`config.mk`:
```
export PLATFORM = ihp-sg13g2
export DESIGN_NAME = pipe_hazard_seq_flat
export DESIGN_NICKNAME = d
export VERILOG_FILES = /design/src/rtl/pipe_hazard_seq_pkg.sv /design/src/rtl/pipe_hazard_seq_if.sv /design/src/rtl/pipe_hazard_seq_hazard_detect.sv /design/src/rtl/pipe_hazard_seq.sv /design/src/flat_wrapper.sv
export SDC_FILE = /design/constraint.sdc
export NUM_CORES = 1
export LEC_CHECK = 0
export BUFFER_PORTS_ARGS = -buffer_cell sg13g2_buf_4
export CORE_ASPECT_RATIO = 0.9
export CORE_MARGIN = 20
export CORE_UTILIZATION = 50
export CTS_BUF_LIST = sg13g2_buf_8
export CTS_CLUSTER_DIAMETER = 40
export CTS_CLUSTER_SIZE = 8
export DETAILED_ROUTE_END_ITERATION = 10
export HOLD_SLACK_MARGIN = 0.12
export PLACE_DENSITY = 0.76
export SLEW_MARGIN = 20
export SYNTH_ARGS = -nofsm -noshare
export SYNTH_HDL_FRONTEND = slang
export SYNTH_SLANG_ARGS = --single-unit
```
`constraint.sdc`:
```
create_clock -name clk -period 1.3 [get_ports clk]
set_input_delay 0.26 -clock clk [delete_from_list [all_inputs] [get_ports clk]]
set_output_delay 0.26 -clock clk [all_outputs]
set_load 0.05 [all_outputs]
```
`src/rtl/pipe_hazard_seq_pkg.sv`:
```
// Shared types and constants for the pipeline hazard sequencer.
package pipe_hazard_seq_pkg;
  localparam int REG_W = 5;

  typedef enum logic [1:0] {
    ST_RUN,
    ST_MEMWAIT,
    ST_DRAIN,
    ST_HALT
  } state_t;
endpackage

```
`src/rtl/pipe_hazard_seq_if.sv`:
```
// Sequencer bus: decode/EX/MEM status in, stall/flush/freeze control out.
interface pipe_hazard_seq_if #(
  parameter int CNT_W = 16
);
  import pipe_hazard_seq_pkg::*;

  logic [REG_W-1:0] id_rs1;
  logic [REG_W-1:0] id_rs2;
  logic             id_use_rs1;
  logic             id_use_rs2;
  logic             id_pause;
  logic [REG_W-1:0] ex_rd;
  logic             ex_memtoreg;
  logic             ex_writesreg;
  logic             ex_brtaken;
  logic             dmem_req;
  logic             dmem_ready;
  logic             resume;
  logic             stall_pc;
  logic             stall_ifid;
  logic             flush_ifid;
  logic             flush_idex;
  logic             freeze;
  logic             halted;
  logic             timeout_err;
  logic [CNT_W-1:0] stall_cnt;

  modport master (
    output id_rs1, id_rs2, id_use_rs1, id_use_rs2, id_pause,
           ex_rd, ex_memtoreg, ex_writesreg, ex_brtaken,
           dmem_req, dmem_ready, resume,
    input  stall_pc, stall_ifid, flush_ifid, flush_idex,
           freeze, halted, timeout_err, stall_cnt
  );

  modport slave (
    input  id_rs1, id_rs2, id_use_rs1, id_use_rs2, id_pause,
           ex_rd, ex_memtoreg, ex_writesreg, ex_brtaken,
           dmem_req, dmem_ready, resume,
    output stall_pc, stall_ifid, flush_ifid, flush_idex,
           freeze, halted, timeout_err, stall_cnt
  );
endinterface

```
`src/rtl/pipe_hazard_seq_hazard_detect.sv`:
```
// Load-use detector: a load in EX whose destination is read by the instruction in ID.
module pipe_hazard_seq_hazard_detect
  import pipe_hazard_seq_pkg::*;
(
  input  logic [REG_W-1:0] id_rs1,
  input  logic [REG_W-1:0] id_rs2,
  input  logic             id_use_rs1,
  input  logic             id_use_rs2,
  input  logic [REG_W-1:0] ex_rd,
  input  logic             ex_memtoreg,
  input  logic             ex_writesreg,
  output logic             load_use
);
  logic rs1_hit;
  logic rs2_hit;

  assign rs1_hit  = id_use_rs1 && (id_rs1 == ex_rd);
  assign rs2_hit  = id_use_rs2 && (id_rs2 == ex_rd);
  // x0 is hardwired to zero, so a load targeting it never creates a dependency
  assign load_use = ex_memtoreg && ex_writesreg && (ex_rd != '0) && (rs1_hit || rs2_hit);
endmodule

```
`src/rtl/pipe_hazard_seq.sv`:
```
// Pipeline sequencer: load-use bubbles, branch squash, dmem wait freeze, pause drain/halt/resume.
module pipe_hazard_seq
  import pipe_hazard_seq_pkg::*;
#(
  parameter int DRAIN_CYC   = 3,
  parameter int MEM_TIMEOUT = 255,
  parameter int CNT_W       = 16
) (
  input logic              clk,
  input logic              rst_n,
  pipe_hazard_seq_if.slave bus
);
  localparam int DW = (DRAIN_CYC > 1) ? $clog2(DRAIN_CYC) : 1;
  localparam int WW = (MEM_TIMEOUT > 1) ? $clog2(MEM_TIMEOUT + 1) : 1;

  function automatic logic [CNT_W-1:0] sat_inc(input logic [CNT_W-1:0] v);
    return (&v) ? v : v + CNT_W'(1);
  endfunction

  state_t           state, state_nx, ret_st, ret_nx, eff;
  logic [DW-1:0]    dcnt, dcnt_nx;
  logic [WW-1:0]    wcnt, wcnt_nx;
  logic             rflush, rflush_nx;
  logic             terr, terr_nx;
  logic [CNT_W-1:0] scnt;
  logic             load_use, memwait, frozen;
  logic             stall_pc_c, stall_ifid_c, flush_ifid_c, flush_idex_c, freeze_c, halted_c;

  pipe_hazard_seq_hazard_detect u_hazard (
    .id_rs1      (bus.id_rs1),
    .id_rs2      (bus.id_rs2),
    .id_use_rs1  (bus.id_use_rs1),
    .id_use_rs2  (bus.id_use_rs2),
    .ex_rd       (bus.ex_rd),
    .ex_memtoreg (bus.ex_memtoreg),
    .ex_writesreg(bus.ex_writesreg),
    .load_use    (load_use)
  );

  always_comb begin
    memwait      = bus.dmem_req && !bus.dmem_ready;
    frozen       = (state == ST_MEMWAIT) ? !bus.dmem_ready : ((state != ST_HALT) && memwait);
    // on the release cycle of a wait, behave as the state the wait interrupted
    eff          = (state == ST_MEMWAIT) ? ret_st : state;
    state_nx     = state;
    ret_nx       = ret_st;
    dcnt_nx      = dcnt;
    wcnt_nx      = '0;
    rflush_nx    = rflush;
    terr_nx      = terr;
    stall_pc_c   = 1'b0;
    stall_ifid_c = 1'b0;
    flush_ifid_c = 1'b0;
    flush_idex_c = 1'b0;
    freeze_c     = 1'b0;
    halted_c     = 1'b0;
    if (state == ST_HALT) begin
      freeze_c = 1'b1;
      halted_c = 1'b1;
      if (bus.resume) begin
        state_nx  = ST_RUN;
        rflush_nx = 1'b1;
      end
    end else if (frozen) begin
      freeze_c = 1'b1;
      if (state != ST_MEMWAIT) ret_nx = state;
      if (int'(wcnt) + 1 >= MEM_TIMEOUT) begin
        terr_nx  = 1'b1;
        state_nx = ST_HALT;
      end else begin
        state_nx = ST_MEMWAIT;
        wcnt_nx  = wcnt + WW'(1);
      end
    end else if (eff == ST_DRAIN) begin
      stall_pc_c   = 1'b1;
      stall_ifid_c = 1'b1;
      flush_idex_c = 1'b1;
      if (int'(dcnt) == DRAIN_CYC - 1) begin
        state_nx = ST_HALT;
        dcnt_nx  = '0;
      end else begin
        state_nx = ST_DRAIN;
        dcnt_nx  = dcnt + DW'(1);
      end
    end else begin
      state_nx = ST_RUN;
      // first unfrozen cycle after resume squashes the pause still sitting in IF/ID
      if (rflush) begin
        flush_ifid_c = 1'b1;
        rflush_nx    = 1'b0;
      end else if (bus.ex_brtaken) begin
        flush_ifid_c = 1'b1;
        flush_idex_c = 1'b1;
      end else if (load_use) begin
        stall_pc_c   = 1'b1;
        stall_ifid_c = 1'b1;
        flush_idex_c = 1'b1;
      end else if (bus.id_pause) begin
        state_nx = ST_DRAIN;
        dcnt_nx  = '0;
      end
    end
  end

  always_ff @(posedge clk or negedge rst_n) begin
    if (!rst_n) begin
      state  <= ST_RUN;
      ret_st <= ST_RUN;
      dcnt   <= '0;
      wcnt   <= '0;
      rflush <= 1'b0;
      terr   <= 1'b0;
      scnt   <= '0;
    end else begin
      state  <= state_nx;
      ret_st <= ret_nx;
      dcnt   <= dcnt_nx;
      wcnt   <= wcnt_nx;
      rflush <= rflush_nx;
      terr   <= terr_nx;
      if ((stall_pc_c || freeze_c) && !halted_c) scnt <= sat_inc(scnt);
    end
  end

  // outputs are forced low while reset is held, independent of the live inputs
  assign bus.stall_pc    = rst_n && stall_pc_c;
  assign bus.stall_ifid  = rst_n && stall_ifid_c;
  assign bus.flush_ifid  = rst_n && flush_ifid_c;
  assign bus.flush_idex  = rst_n && flush_idex_c;
  assign bus.freeze      = rst_n && freeze_c;
  assign bus.halted      = rst_n && halted_c;
  assign bus.timeout_err = terr;
  assign bus.stall_cnt   = scnt;
endmodule

```
`src/flat_wrapper.sv`:
```
// flat-port wrapper written by rule: the top's interface ports become plain ports
module pipe_hazard_seq_flat import pipe_hazard_seq_pkg::*;
#(
  parameter int DRAIN_CYC   = 3,
  parameter int MEM_TIMEOUT = 255,
  parameter int CNT_W       = 16
)
  (clk, rst_n, bus_id_rs1, bus_id_rs2, bus_id_use_rs1, bus_id_use_rs2, bus_id_pause, bus_ex_rd, bus_ex_memtoreg, bus_ex_writesreg, bus_ex_brtaken, bus_dmem_req, bus_dmem_ready, bus_resume, bus_stall_pc, bus_stall_ifid, bus_flush_ifid, bus_flush_idex, bus_freeze, bus_halted, bus_timeout_err, bus_stall_cnt);
  pipe_hazard_seq_if #(.CNT_W(CNT_W)) bus_i ();
  input logic clk;
  input logic rst_n;
  input wire logic [$bits(bus_i.id_rs1)-1:0] bus_id_rs1;
  input wire logic [$bits(bus_i.id_rs2)-1:0] bus_id_rs2;
  input wire logic [$bits(bus_i.id_use_rs1)-1:0] bus_id_use_rs1;
  input wire logic [$bits(bus_i.id_use_rs2)-1:0] bus_id_use_rs2;
  input wire logic [$bits(bus_i.id_pause)-1:0] bus_id_pause;
  input wire logic [$bits(bus_i.ex_rd)-1:0] bus_ex_rd;
  input wire logic [$bits(bus_i.ex_memtoreg)-1:0] bus_ex_memtoreg;
  input wire logic [$bits(bus_i.ex_writesreg)-1:0] bus_ex_writesreg;
  input wire logic [$bits(bus_i.ex_brtaken)-1:0] bus_ex_brtaken;
  input wire logic [$bits(bus_i.dmem_req)-1:0] bus_dmem_req;
  input wire logic [$bits(bus_i.dmem_ready)-1:0] bus_dmem_ready;
  input wire logic [$bits(bus_i.resume)-1:0] bus_resume;
  output wire logic [$bits(bus_i.stall_pc)-1:0] bus_stall_pc;
  output wire logic [$bits(bus_i.stall_ifid)-1:0] bus_stall_ifid;
  output wire logic [$bits(bus_i.flush_ifid)-1:0] bus_flush_ifid;
  output wire logic [$bits(bus_i.flush_idex)-1:0] bus_flush_idex;
  output wire logic [$bits(bus_i.freeze)-1:0] bus_freeze;
  output wire logic [$bits(bus_i.halted)-1:0] bus_halted;
  output wire logic [$bits(bus_i.timeout_err)-1:0] bus_timeout_err;
  output wire logic [$bits(bus_i.stall_cnt)-1:0] bus_stall_cnt;
  assign bus_i.id_rs1 = bus_id_rs1;
  assign bus_i.id_rs2 = bus_id_rs2;
  assign bus_i.id_use_rs1 = bus_id_use_rs1;
  assign bus_i.id_use_rs2 = bus_id_use_rs2;
  assign bus_i.id_pause = bus_id_pause;
  assign bus_i.ex_rd = bus_ex_rd;
  assign bus_i.ex_memtoreg = bus_ex_memtoreg;
  assign bus_i.ex_writesreg = bus_ex_writesreg;
  assign bus_i.ex_brtaken = bus_ex_brtaken;
  assign bus_i.dmem_req = bus_dmem_req;
  assign bus_i.dmem_ready = bus_dmem_ready;
  assign bus_i.resume = bus_resume;
  assign bus_stall_pc = bus_i.stall_pc;
  assign bus_stall_ifid = bus_i.stall_ifid;
  assign bus_flush_ifid = bus_i.flush_ifid;
  assign bus_flush_idex = bus_i.flush_idex;
  assign bus_freeze = bus_i.freeze;
  assign bus_halted = bus_i.halted;
  assign bus_timeout_err = bus_i.timeout_err;
  assign bus_stall_cnt = bus_i.stall_cnt;
  pipe_hazard_seq #(.DRAIN_CYC(DRAIN_CYC), .MEM_TIMEOUT(MEM_TIMEOUT), .CNT_W(CNT_W)) u_core (.clk(clk), .rst_n(rst_n), .bus(bus_i));
endmodule
```
Word level (Yosys, flattened, before mapping)
Index checks and enable logic that the tools add are counted.
{"block": "totals", "ff_bits": 32, "latchBits": 0, "ram_bits": 0, "romBits": 0, "inputBits": 26, "output_inout_bits": 23, "word_cells": 98, "memories": 0}
{"block": "op_classes", "addsub": 4, "multipliers": 0, "div": 0, "n_lt_le_gt_ge": 1, "n_eq_ne": 14, "n_shift": 0, "n_mux": 44, "bitwise": 3, "n_reduce_logical": 25}
{"operator": "$ge A32 B9 Y1 const B", "n": 1}
{"operator": "$mux W2", "n": 16}
{"operator": "$mux W1", "n": 25}
{"operator": "$mux W8", "n": 3}
{"operator": "$add A16 B1 Y16 const B", "n": 1}
{"operator": "$reduce_and A16 Y1", "n": 1}
{"operator": "$logic_and A1 B1 Y1", "n": 13}
{"operator": "$eq A5 B5 Y1", "n": 2}
{"operator": "$ne A2 B2 Y1 const B", "n": 5}
{"operator": "$add A8 B1 Y9 const B", "n": 1}
{"operator": "$reduce_and A3 Y1", "n": 3}
{"operator": "$add A8 B1 Y8 const B", "n": 1}
{"operator": "$eq A2 B2 Y1 const B", "n": 3}
{"operator": "$ne A2 B1 Y1 const B", "n": 3}
{"operator": "$reduce_and A6 Y1", "n": 1}
{"operator": "$reduce_bool A5 Y1", "n": 1}
{"operator": "$not A1 Y1", "n": 3}
{"operator": "$add A2 B1 Y2 const B", "n": 1}
{"operator": "$eq A2 B1 Y1 const B", "n": 1}
{"operator": "$logic_not A1 Y1", "n": 2}
{"operator": "$logic_or A1 B1 Y1", "n": 2}
{"operator": "$reduce_and A2 Y1", "n": 1}
{"operator": "$reduce_bool A2 Y1", "n": 1}

Longest topological paths before layout
Gate-level depths: netlist of run 1.
{"block": "logic_depth", "word_depth": 13, "mapped_depth": 8, "mapped_depth_nobuf": 6}

Hierarchy
A second synthesis of run 1 with hierarchy kept.
{"block": "hier_totals", "cells_unflattened": 182, "hier_area_um2": 3151.6}
{"mod": "pipe_hazard_seq", "n_inst": 1, "cells_per_inst": 164, "area_per_inst_um2": 2906.6, "seq_area_each_um2": 1567.6}
{"mod": "pipe_hazard_seq_hazard_detect", "n_inst": 1, "cells_per_inst": 18, "area_per_inst_um2": 244.9, "seq_area_each_um2": 0.0}

Worst setup path after synthesis of run 1
OpenSTA, ideal clock, no wires.
{"block": "synth_timing", "kind": "input-to-output", "startpoint": "input port bus_id_rs1[0]", "endpoint": "output port bus_stall_pc", "arrival_time_ps": 1462, "required_time_ps": 1040, "slack_ps": -422, "cell_stages": 7, "n_path_buf": 1, "cell_sequence": "xor2_1 -> nor4_1 -> a22oi_1 -> nor2_1 -> a21oi_1 -> nor2_1 -> buf_1"}
{"block": "synth_between", "elab_chain_cells": 11}
{"element": "from (decl)", "line": "flat_wrapper.sv:12", "source": "input wire logic [$bits(bus_i.id_rs1)-1:0] bus_id_rs1;"}
{"element": "$eq A5 B5 Y1", "line": "pipe_hazard_seq_hazard_detect.sv:17", "source": "assign rs1_hit = id_use_rs1 && (id_rs1 == ex_rd);"}
{"element": "$logic_and A1 B1 Y1", "line": "pipe_hazard_seq_hazard_detect.sv:17"}
{"element": "$logic_or A1 B1 Y1", "line": "pipe_hazard_seq_hazard_detect.sv:20", "source": "assign load_use = ex_memtoreg && ex_writesreg && (ex_rd != '0) && (rs1_hit || rs2_hit);"}
{"element": "$logic_and A1 B1 Y1", "line": "pipe_hazard_seq_hazard_detect.sv:20"}
{"element": "$mux W1 (6 in a row)"}
{"element": "$logic_and A1 B1 Y1"}
{"element": "to (decl)", "line": "flat_wrapper.sv:24", "source": "output wire logic [$bits(bus_i.stall_pc)-1:0] bus_stall_pc;"}
Every way passes these cells.

Worst setup path in the final report of run 1
{"block": "layout_timing", "startpoint": "input port bus_ex_rd[4]", "endpoint": "output port bus_stall_pc"}
{"block": "layout_between", "elab_chain_cells": 11, "elab_cells_between_ends": 15, "cone_classes": "2 x eq/ne; 6 x mux; 7 x reduce/logical"}
{"element": "from (decl)", "line": "flat_wrapper.sv:17", "source": "input wire logic [$bits(bus_i.ex_rd)-1:0] bus_ex_rd;"}
{"element": "$eq A5 B5 Y1 (on tied branches)", "line": "pipe_hazard_seq_hazard_detect.sv:17, pipe_hazard_seq_hazard_detect.sv:18"}
{"element": "$logic_and A1 B1 Y1 (on tied branches)", "line": "pipe_hazard_seq_hazard_detect.sv:17, pipe_hazard_seq_hazard_detect.sv:18"}
{"element": "$logic_or A1 B1 Y1", "line": "pipe_hazard_seq_hazard_detect.sv:20"}
{"element": "$logic_and A1 B1 Y1 (*)", "line": "pipe_hazard_seq_hazard_detect.sv:20"}
{"element": "$mux W1 (*)", "line": "pipe_hazard_seq.sv:94", "source": "end else if (load_use) begin"}
{"element": "$mux W1 (*)", "line": "pipe_hazard_seq.sv:91", "source": "end else if (bus.ex_brtaken) begin"}
{"element": "$mux W1 (*)", "line": "pipe_hazard_seq.sv:88", "source": "if (rflush) begin"}
{"element": "$mux W1 (*)", "line": "pipe_hazard_seq.sv:74", "source": "end else if (eff == ST_DRAIN) begin"}
{"element": "$mux W1 (*)", "line": "pipe_hazard_seq.sv:64", "source": "end else if (frozen) begin"}
{"element": "$mux W1 (*)", "line": "pipe_hazard_seq.sv:57", "source": "if (state == ST_HALT) begin"}
{"element": "$logic_and A1 B1 Y1 (*)", "line": "pipe_hazard_seq.sv:126", "source": "assign bus.stall_pc = rst_n && stall_pc_c;"}
Every way passes the cells marked *; elsewhere a longest branch is shown, timed or not.

==> impl_metrics.toml, run 1 <==
[timing]
slew_headroom = 0.898
holdWs_ns = 0.279
tightest_slew_ns = 0.256
post-route-period-util = 1.03
fmax_mhz = 746
hold_viol = 0
setup_viol = 3
tns_ns = -0.0893
fanout_violations = 0
min_period_ns = 1.34
rsz0062_at_grt = "true"
finClkSkew_ns = 0.00345
slew_violations = 0
layout_setup_ws_ns = -0.0411

[worst_setup_path]
crit_start = "bus_ex_rd[4]"
cp_max_fo = 3
critPathMostFrequentCell = "nor2_2"
critPathArrivalTime_ns = 1.08
crit_type = "in2out"
r2r_cells = 7
r2r_slack_ns = 0.03
startpoint_type = "primary input"
crit_slowest_cell = "nor4_2"
worstPathRequired_ns = 1.04
timing.rr.start = "u_core.bus.stall_cnt[3]"
crit_buf_inv = 2
critPathTopFamily = "simple AND/OR/NAND/NOR gates"
max_stage_delay_ns = 0.15
cp_cell_sequence = "buf_4, xor2_1, nor4_2, a22oi_1, nor2_2, a21oi_2, nor2_2, buf_8"
end_kind = "output pin"
r2r_end = "u_core.bus.stall_cnt[4]"

[detailed_routing]
drtPass1Iterations = 4
wl_per_cell_um = 25.7
vias = 1630
finalWirelength_mm = 7.13
ant_nets = 0
drtIter0Drc = 107
drc = 0
vias_per_cell = 5.86

[yosys]
synth_cells = 188
ys_seq_area_frac = 0.479
synth_cell_types = 34
synth.avg_cell_area_um2 = 17.4
synth_warnings = 1
syn_area_mm2 = 0.00327
synth_flop_cell = "dfrbpq_1"
syn_nets = 214
ys_ff_latch = 32

[pwr]
leakagePower_nw = 134
powerDensity_mw_per_mm2 = 812
power_mw = 3.75
ir_worst_vdd_v = 0.00443

[min_path]
holdPathStages = 1
min_from = "u_core.ret_st[0]"
hold_path_class = "reg2reg"
min_to = "u_core.ret_st[0]"

[global_routing]
gr-usage-metal4 = 0
gr-usage-metal2 = 0.195
grt_usage = 0.0673
antenna_found_initial = 0
grt_pass1_vias = 1609
grt_pass1_wl_mm = 11.0
grt_use_metal3 = 0.0882
overflow = 0
busiest_layer = "Metal2"
grt_max_degree = 9

[clock_network]
htreeDepth = 3
cts_tree = "done"
clockRootBuffer = "buf_8"
cts_buffers = 9
cts.sinks = 32
clk_latency_ns = 0.17
cts-hold-fix-buffers = 0
clk_pin_slew_ns = 0.02
cts_max_path_buffers = 2

[die]
dieArea_mm2 = 0.0146
initial_core_util = 0.536
io_pins = 49
chipHeight_um = 117
coreArea_mm2 = 0.00610
row_count = 19
nWellTaps = 0
fp.dieW_um = 125

[run_status]
status = "finished with violations"
violations = "negative setup slack"

[layout]
final_common_cell = "buf_4"
drive_above_1_share = 0.342
fillerInstances = 264
area_growth_pct = 41.1
diodes = 0
mostFrequentLayoutCells = "buf_4 (38), buf_1 (26), dfrbpq_1 (23), buf_8 (18), xor2_1 (17)"
nets = 299

[flow_run]
drv_cap = 0

[placed_design]
gp_congestion = 0.500
portBuffers = 48
place_ws_ns = -0.125
hpwl_mm = 5.55
==> power breakdown <==
part | internal (mW) | switching (mW)
clock | 0.523 | 0.293
combinational | 0.507 | 0.691
sequential | 1.61 | 0.121
==> area by class of cell <==
type | instances | area, µm² | area share
Timing Repair Buffer | 78 | 1110 | 0.240
Clock inverter | 7 | 38.1 | 0.00825
Inverter | 10 | 56.2 | 0.0122
Sequential cell | 32 | 1580 | 0.343
Clock buffer | 9 | 212 | 0.0460
Multi-Input combinational cell | 142 | 1620 | 0.351
==> what timing repair did <==
item | 4_1_cts | 5_1_grt
setup buffers | 5 | 8
gates resized for setup | 17 | 5
pin swaps | 15 | 8
setup endpoints to repair | 11 | 21
==> cells in the mapped netlist (3+ instances only) <==
cell type / instances / area (µm²)
nor3_2: 3 / 49.0
a21oi_1: 7 / 63.5
nand3_1: 7 / 63.5
nor2b_1: 3 / 27.2
nand4_1: 5 / 54.4
and2_1: 11 / 99.8
nand2b_1: 5 / 45.4
mux2_1: 3 / 54.4
inv_1: 10 / 54.4
xor2_1: 17 / 247
a21oi_2: 6 / 87.1
xnor2_1: 14 / 203
dfrbpq_1: 32 / 1570
nand2_1: 9 / 65.3
nor2_1: 19 / 138
o21ai_1: 14 / 127
==> cells by family (layout without fill, tap and decap cells) <==
| kind of cell | count (synthesis) | count (layout) | synth area share |
|---|---|---|---|
| flops | 32 | 32 | 0.479 |
| simple gates | 77 | 77 | 0.224 |
| mux | 3 | 3 | 0.0166 |
| xor+xnor | 31 | 31 | 0.137 |
| compound gates | 31 | 31 | 0.101 |
| buf+inv | 14 | 104 | 0.0421 |
==> layer usage <==
| layer | routed length [µm] | vias up |
|---|---|---|
| Metal2 | 4450 | 753 |
| Metal3 | 2570 | 35 |
| Metal5 | 0 | - |
| Metal1 | - | 842 |
| Metal4 | 109 | 0 |
==> how the worst max path moves through the flow <==
stage          depth (start not counted)                  endpoint
6_report                               8              bus_stall_pc
3_5_place_dp                           9  u_core.bus.stall_cnt[10]
4_1_cts                                8              bus_stall_pc
2_1_floorplan                          7              bus_stall_pc
3_3_place_gp                           8              bus_stall_pc
5_1_grt                                8              bus_stall_pc
==> state kept, by name, summed over array words and instances (netlist names) <==
register,cells
u_core.bus.stall_cnt,16
u_core.wcnt,8
u_core.dcnt,2
u_core.ret_st,2
u_core.state,2
u_core.bus.timeout_err,1
u_core.rflush,1
==> per-stage QoR <==
step / util / instances / area [µm²]
detailed placement: 0.673 / 253 / 4100
finish: 0.757 / 278 / 4620
global placement: 0.673 / 253 / 4100
CTS: 0.745 / 271 / 4540
floorplan: - / 188 / 3320
global route: 0.757 / 278 / 4620
Power figures use the tool's default switching activity.
==> run 2: changes to the inputs <==
Settings changed: CORE_ASPECT_RATIO 0.9 to 1.1.
==> impl_metrics.toml, run 2 (synthesis gave the netlist of run 1 again) <==
[timing]
finClkSkew_ns = 0.00274
fanout_violations = 0
slew_violations = 0
post-route-period-util = 1.07
slew_headroom = 0.901
tns_ns = -0.557
holdWs_ns = 0.274
fmax_mhz = 719
setup_viol = 12
layout_setup_ws_ns = -0.0899
hold_viol = 0
rsz0062_at_grt = "true"
tightest_slew_ns = 0.247
min_period_ns = 1.39

[layout]
final_common_cell = "buf_4"
diodes = 0
mostFrequentLayoutCells = "buf_4 (42), buf_1 (26), dfrbpq_1 (22), xor2_1 (17), buf_8 (17)"
final_area_mm2 = 0.00451
nets = 299
area_growth_pct = 37.7
instances_no_fill = 278
largest_reg_flops = 16
drive_above_1_share = 0.345

[clock_network]
cts.sinks = 32
cts_max_path_buffers = 2
clockRootBuffer = "buf_8"
clk_pin_slew_ns = 0.03
clk_latency_ns = 0.17
htreeDepth = 3
cts_tree = "done"
cts_buffers = 9

[pwr]
internal_power_mw = 2.62
combPwrFrac = 0.305
leakagePower_nw = 137
ir_worst_vdd_v = 0.0112
p_clk_frac = 0.221
switching_share = 0.290
seqPwrFrac = 0.474
switchingPower_mw = 1.07
powerDensity_mw_per_mm2 = 819

[worst_setup_path]
timing.rr.start = "u_core.bus.stall_cnt[7]"
r2r_slack_ns = -0.03
r2r_cells = 8
end_kind = "output pin"
critPathArrivalTime_ns = 1.13
worstPathRequired_ns = 1.04
r2r_end = "u_core.bus.stall_cnt[2]"
cp_max_fo = 3
crit_type = "in2out"
startpoint_type = "primary input"

[detailed_routing]
ant_nets = 0
routed-wl-metal3_mm = 2.83
drtIter0Drc = 91
wl_per_cell_um = 24.4
drtPass1Iterations = 4
wl_metal2_mm = 3.81
drc = 0
finalWirelength_mm = 6.78
wl_metal4_um = 134
highest_layer = "Metal4"
vias = 1634
vias_per_cell = 5.88

[global_routing]
grt_max_degree = 9
grt_pass1_vias = 1623
grt_usage = 0.0657
antenna_found_initial = 0
grt_pass1_wl_mm = 10.5
overflow = 0

[placed_design]
place_ws_ns = -0.126
placed_area_mm2 = 0.00406
gp_congestion = 0.524
post-place-cells = 250
hpwl_mm = 5.09
portBuffers = 48

[run_status]
violations = "negative setup slack"
status = "finished with violations"

[die]
coreArea_mm2 = 0.00610
chipHeight_um = 125
nWellTaps = 0
row_count = 21
io_pins = 49
initial_core_util = 0.537
fp.dieW_um = 117
dieArea_mm2 = 0.0146

[flow_run]
drv_cap = 0

[min_path]
holdPathStages = 1
min_to = "u_core.ret_st[0]"
hold_path_class = "reg2reg"
min_from = "u_core.ret_st[0]"
run 2: cell type report:
| class | count | area, µm² |
|---|---|---|
| clock inverter | 7 | 38.1 |
| multi-input combinational | 142 | 1610 |
| fill | 265 | 1590 |
| inverter | 10 | 58.1 |
| sequential | 32 | 1590 |
| timing repair buffer | 78 | 1010 |
| clock buffer | 9 | 212 |
run 2: power groups by stage:
stage	logic, mW	registers [mW]	clock network, mW
floorplan	0.517	1.89	0
global placement	1.02	1.74	0
detailed placement	1.03	1.75	0
CTS	1.09	1.74	0.832
global route	1.21	1.77	0.875
finish	1.13	1.75	0.816
run 2: worst max-delay path by stage:
stage / startpoint / slack, ns / depth (start not counted) / endpoint
after global placement: bus_ex_rd[4] / -0.07 / 9 / u_core.bus.stall_cnt[9]
final: bus_ex_rd[0] / -0.09 / 8 / bus_stall_pc
after global routing: bus_id_rs2[1] / -0.15 / 8 / bus_stall_ifid
after floorplan: bus_id_rs1[0] / -0.18 / 7 / bus_stall_pc
after CTS: bus_id_rs2[1] / -0.04 / 8 / bus_stall_pc
after detailed placement: bus_ex_rd[3] / -0.13 / 8 / u_core.bus.stall_cnt[2]
run 2: stage by stage:
stage,util,power (mW)
2_1_floorplan,-,2.41
3_3_place_gp,0.666,2.76
3_5_place_dp,0.666,2.78
4_1_cts,0.732,3.67
5_1_grt,0.739,3.85
6_report,0.739,3.69
run 2: what timing repair did:
item	in CTS	in global routing
setup buffers	10	4
resized for setup	12	6
hold buffers	0	0
pin swaps	21	6
endpoints found under the setup margin	10	24
run 2: routing by layer:
layer / vias to the layer above / track usage
Metal4: 0 / 0
Metal2: 764 / 0.169
Metal3: 31 / 0.102
Metal5: - / 0
Metal1: 839 / -
run 2: worst max-delay path: stages:
cell and delay [ns]:
buf_4 0.07, xor2_1 0.09, nor4_1 0.16, a22oi_1 0.14
nor2_2 0.10, a21oi_2 0.07, nor2_2 0.11, buf_8 0.12
==> run 3: changes to the inputs <==
Settings changed: CAP_MARGIN set to 20, CORE_UTILIZATION 50 to 55, PLACE_DENSITY 0.76 to 0.83.
==> impl_metrics.toml, run 3 (synthesis gave the netlist of run 1 again) <==
[run_status]
status = "finished with violations"
violations = "negative setup slack"

[detailed_routing]
vias_per_cell = 5.95
ant_nets = 0
wl_metal4_um = 404
drtPass1Iterations = 4
finalWirelength_mm = 7.48
drc = 0
vias = 1629
drtIter0Drc = 80
highest_layer = "Metal4"
wl_per_cell_um = 27.3
wl_metal2_mm = 4.58
routed-wl-metal3_mm = 2.49

[clock_network]
cts_tree = "done"
clockRootBuffer = "buf_8"
clk_latency_ns = 0.17
cts_max_path_buffers = 2
htreeDepth = 3
cts-hold-fix-buffers = 0
clk_pin_slew_ns = 0.02
cts.sinks = 32
cts_buffers = 9

[timing]
min_period_ns = 1.42
slew_headroom = 0.891
fmax_mhz = 702
layout_setup_ws_ns = -0.124
finClkSkew_ns = 0.00416
rsz0062_at_grt = "true"
post-route-period-util = 1.10
tightest_slew_ns = 0.272
setup_viol = 17
hold_viol = 0
fanout_violations = 0
slew_violations = 0

[global_routing]
grt_usage = 0.0765
grt_pass1_vias = 1625
antenna_found_initial = 0
overflow = 0
grt_max_degree = 9
grt_pass1_wl_mm = 11.0

[layout]
drive_above_1_share = 0.361
instances_no_fill = 274
largest_reg_flops = 16
diodes = 0
final_common_cell = "buf_4"
mostFrequentLayoutCells = "buf_4 (38), buf_1 (22), dfrbpq_1 (22), buf_8 (19), xor2_1 (17)"
nets = 295
area_growth_pct = 41.1
fillerInstances = 190

[pwr]
power_mw = 3.74
ir_worst_vdd_v = 0.0128
powerDensity_mw_per_mm2 = 810
leakagePower_nw = 102

[placed_design]
place_ws_ns = -0.130
hpwl_mm = 5.34
portBuffers = 48
gp_congestion = 0.486
post-place-cells = 252

[flow_run]
drv_cap = 0

[die]
coreArea_mm2 = 0.00552
initial_core_util = 0.593
dieArea_mm2 = 0.0137
io_pins = 49
chipHeight_um = 121
nWellTaps = 0
fp.dieW_um = 114
row_count = 20

[worst_setup_path]
critPathMostFrequentCell = "nor2_2"
cp_max_fo = 3
crit_slowest_cell = "nor4_2"
cp_cell_sequence = "buf_16, xor2_1, nor4_2, a22oi_1, nor2_2, a21oi_2, nor2_2, buf_8"
startpoint_type = "primary input"
max_stage_delay_ns = 0.17
critPathArrivalTime_ns = 1.16
crit_type = "in2out"
worstPathRequired_ns = 1.04
end_kind = "output pin"

[min_path]
hold_path_class = "reg2reg"
run 3: cell types whose count changed in the layout (fill, tap and decap cells not counted), sizes merged:
cell,change
buf,-4
run 3: final cells by class:
class / instances / area, µm² / share of cell area
clock buffers: 9 / 212 / 0.0460
clock inverters: 7 / 38.1 / 0.00825
flip-flops and latches: 32 / 1590 / 0.343
multi-input cells: 142 / 1630 / 0.353
repair buffers: 74 / 1090 / 0.237
inverters: 10 / 58.1 / 0.0126
run 3: layer usage:
layer   global-route usage  vias up
Metal5                   0        -
Metal4                   0        0
Metal3              0.0947       66
Metal2               0.229      734
Metal1                   -      829
run 3: final timing paths:
path,end,slack [ns],start,cells past startpoint
max,bus_stall_pc,-0.12,bus_ex_rd[1],8
min,u_core.bus.stall_cnt[3],0.29,u_core.bus.stall_cnt[3],1
max reg2reg,u_core.bus.stall_cnt[2],-0.04,u_core.bus.stall_cnt[10],8
min reg2reg,u_core.bus.stall_cnt[3],0.29,u_core.bus.stall_cnt[3],1
max in group asynchronous,u_core.bus.stall_cnt[0],0.48,rst_n,3
min in group asynchronous,u_core.dcnt[0],0.31,rst_n,1
run 3: what timing repair did:
item	in CTS	in global routing
pin swaps	7	15
gates resized for setup	13	15
setup buffers	3	4
endpoints found under the setup margin	9	24
run 3: critical path: cells and delay by family:
family	cells	cell delay [ns]
AOI/OAI and AO/OA	2	0.23
buffers and inverters	2	0.18
xor gates and xnor gates	1	0.11
and+or+nand+nor	3	0.39
run 3: power by group:
group          internal [mW]  switching (mW)
sequential              1.62           0.137
combinational          0.494           0.677
clock                  0.523           0.295
run 3: through the flow:
stage                util  hold WS [ns]  TNS (ns)  cell area [µm²]
finish              0.837         0.292    -0.648             4620
global route        0.837         0.299     -1.92             4620
CTS                 0.804         0.294    -0.144             4430
detailed placement  0.739         0.268     -2.23             4080
global placement    0.739         0.266     -1.66             4080
floorplan               -         0.254    -0.315             3320
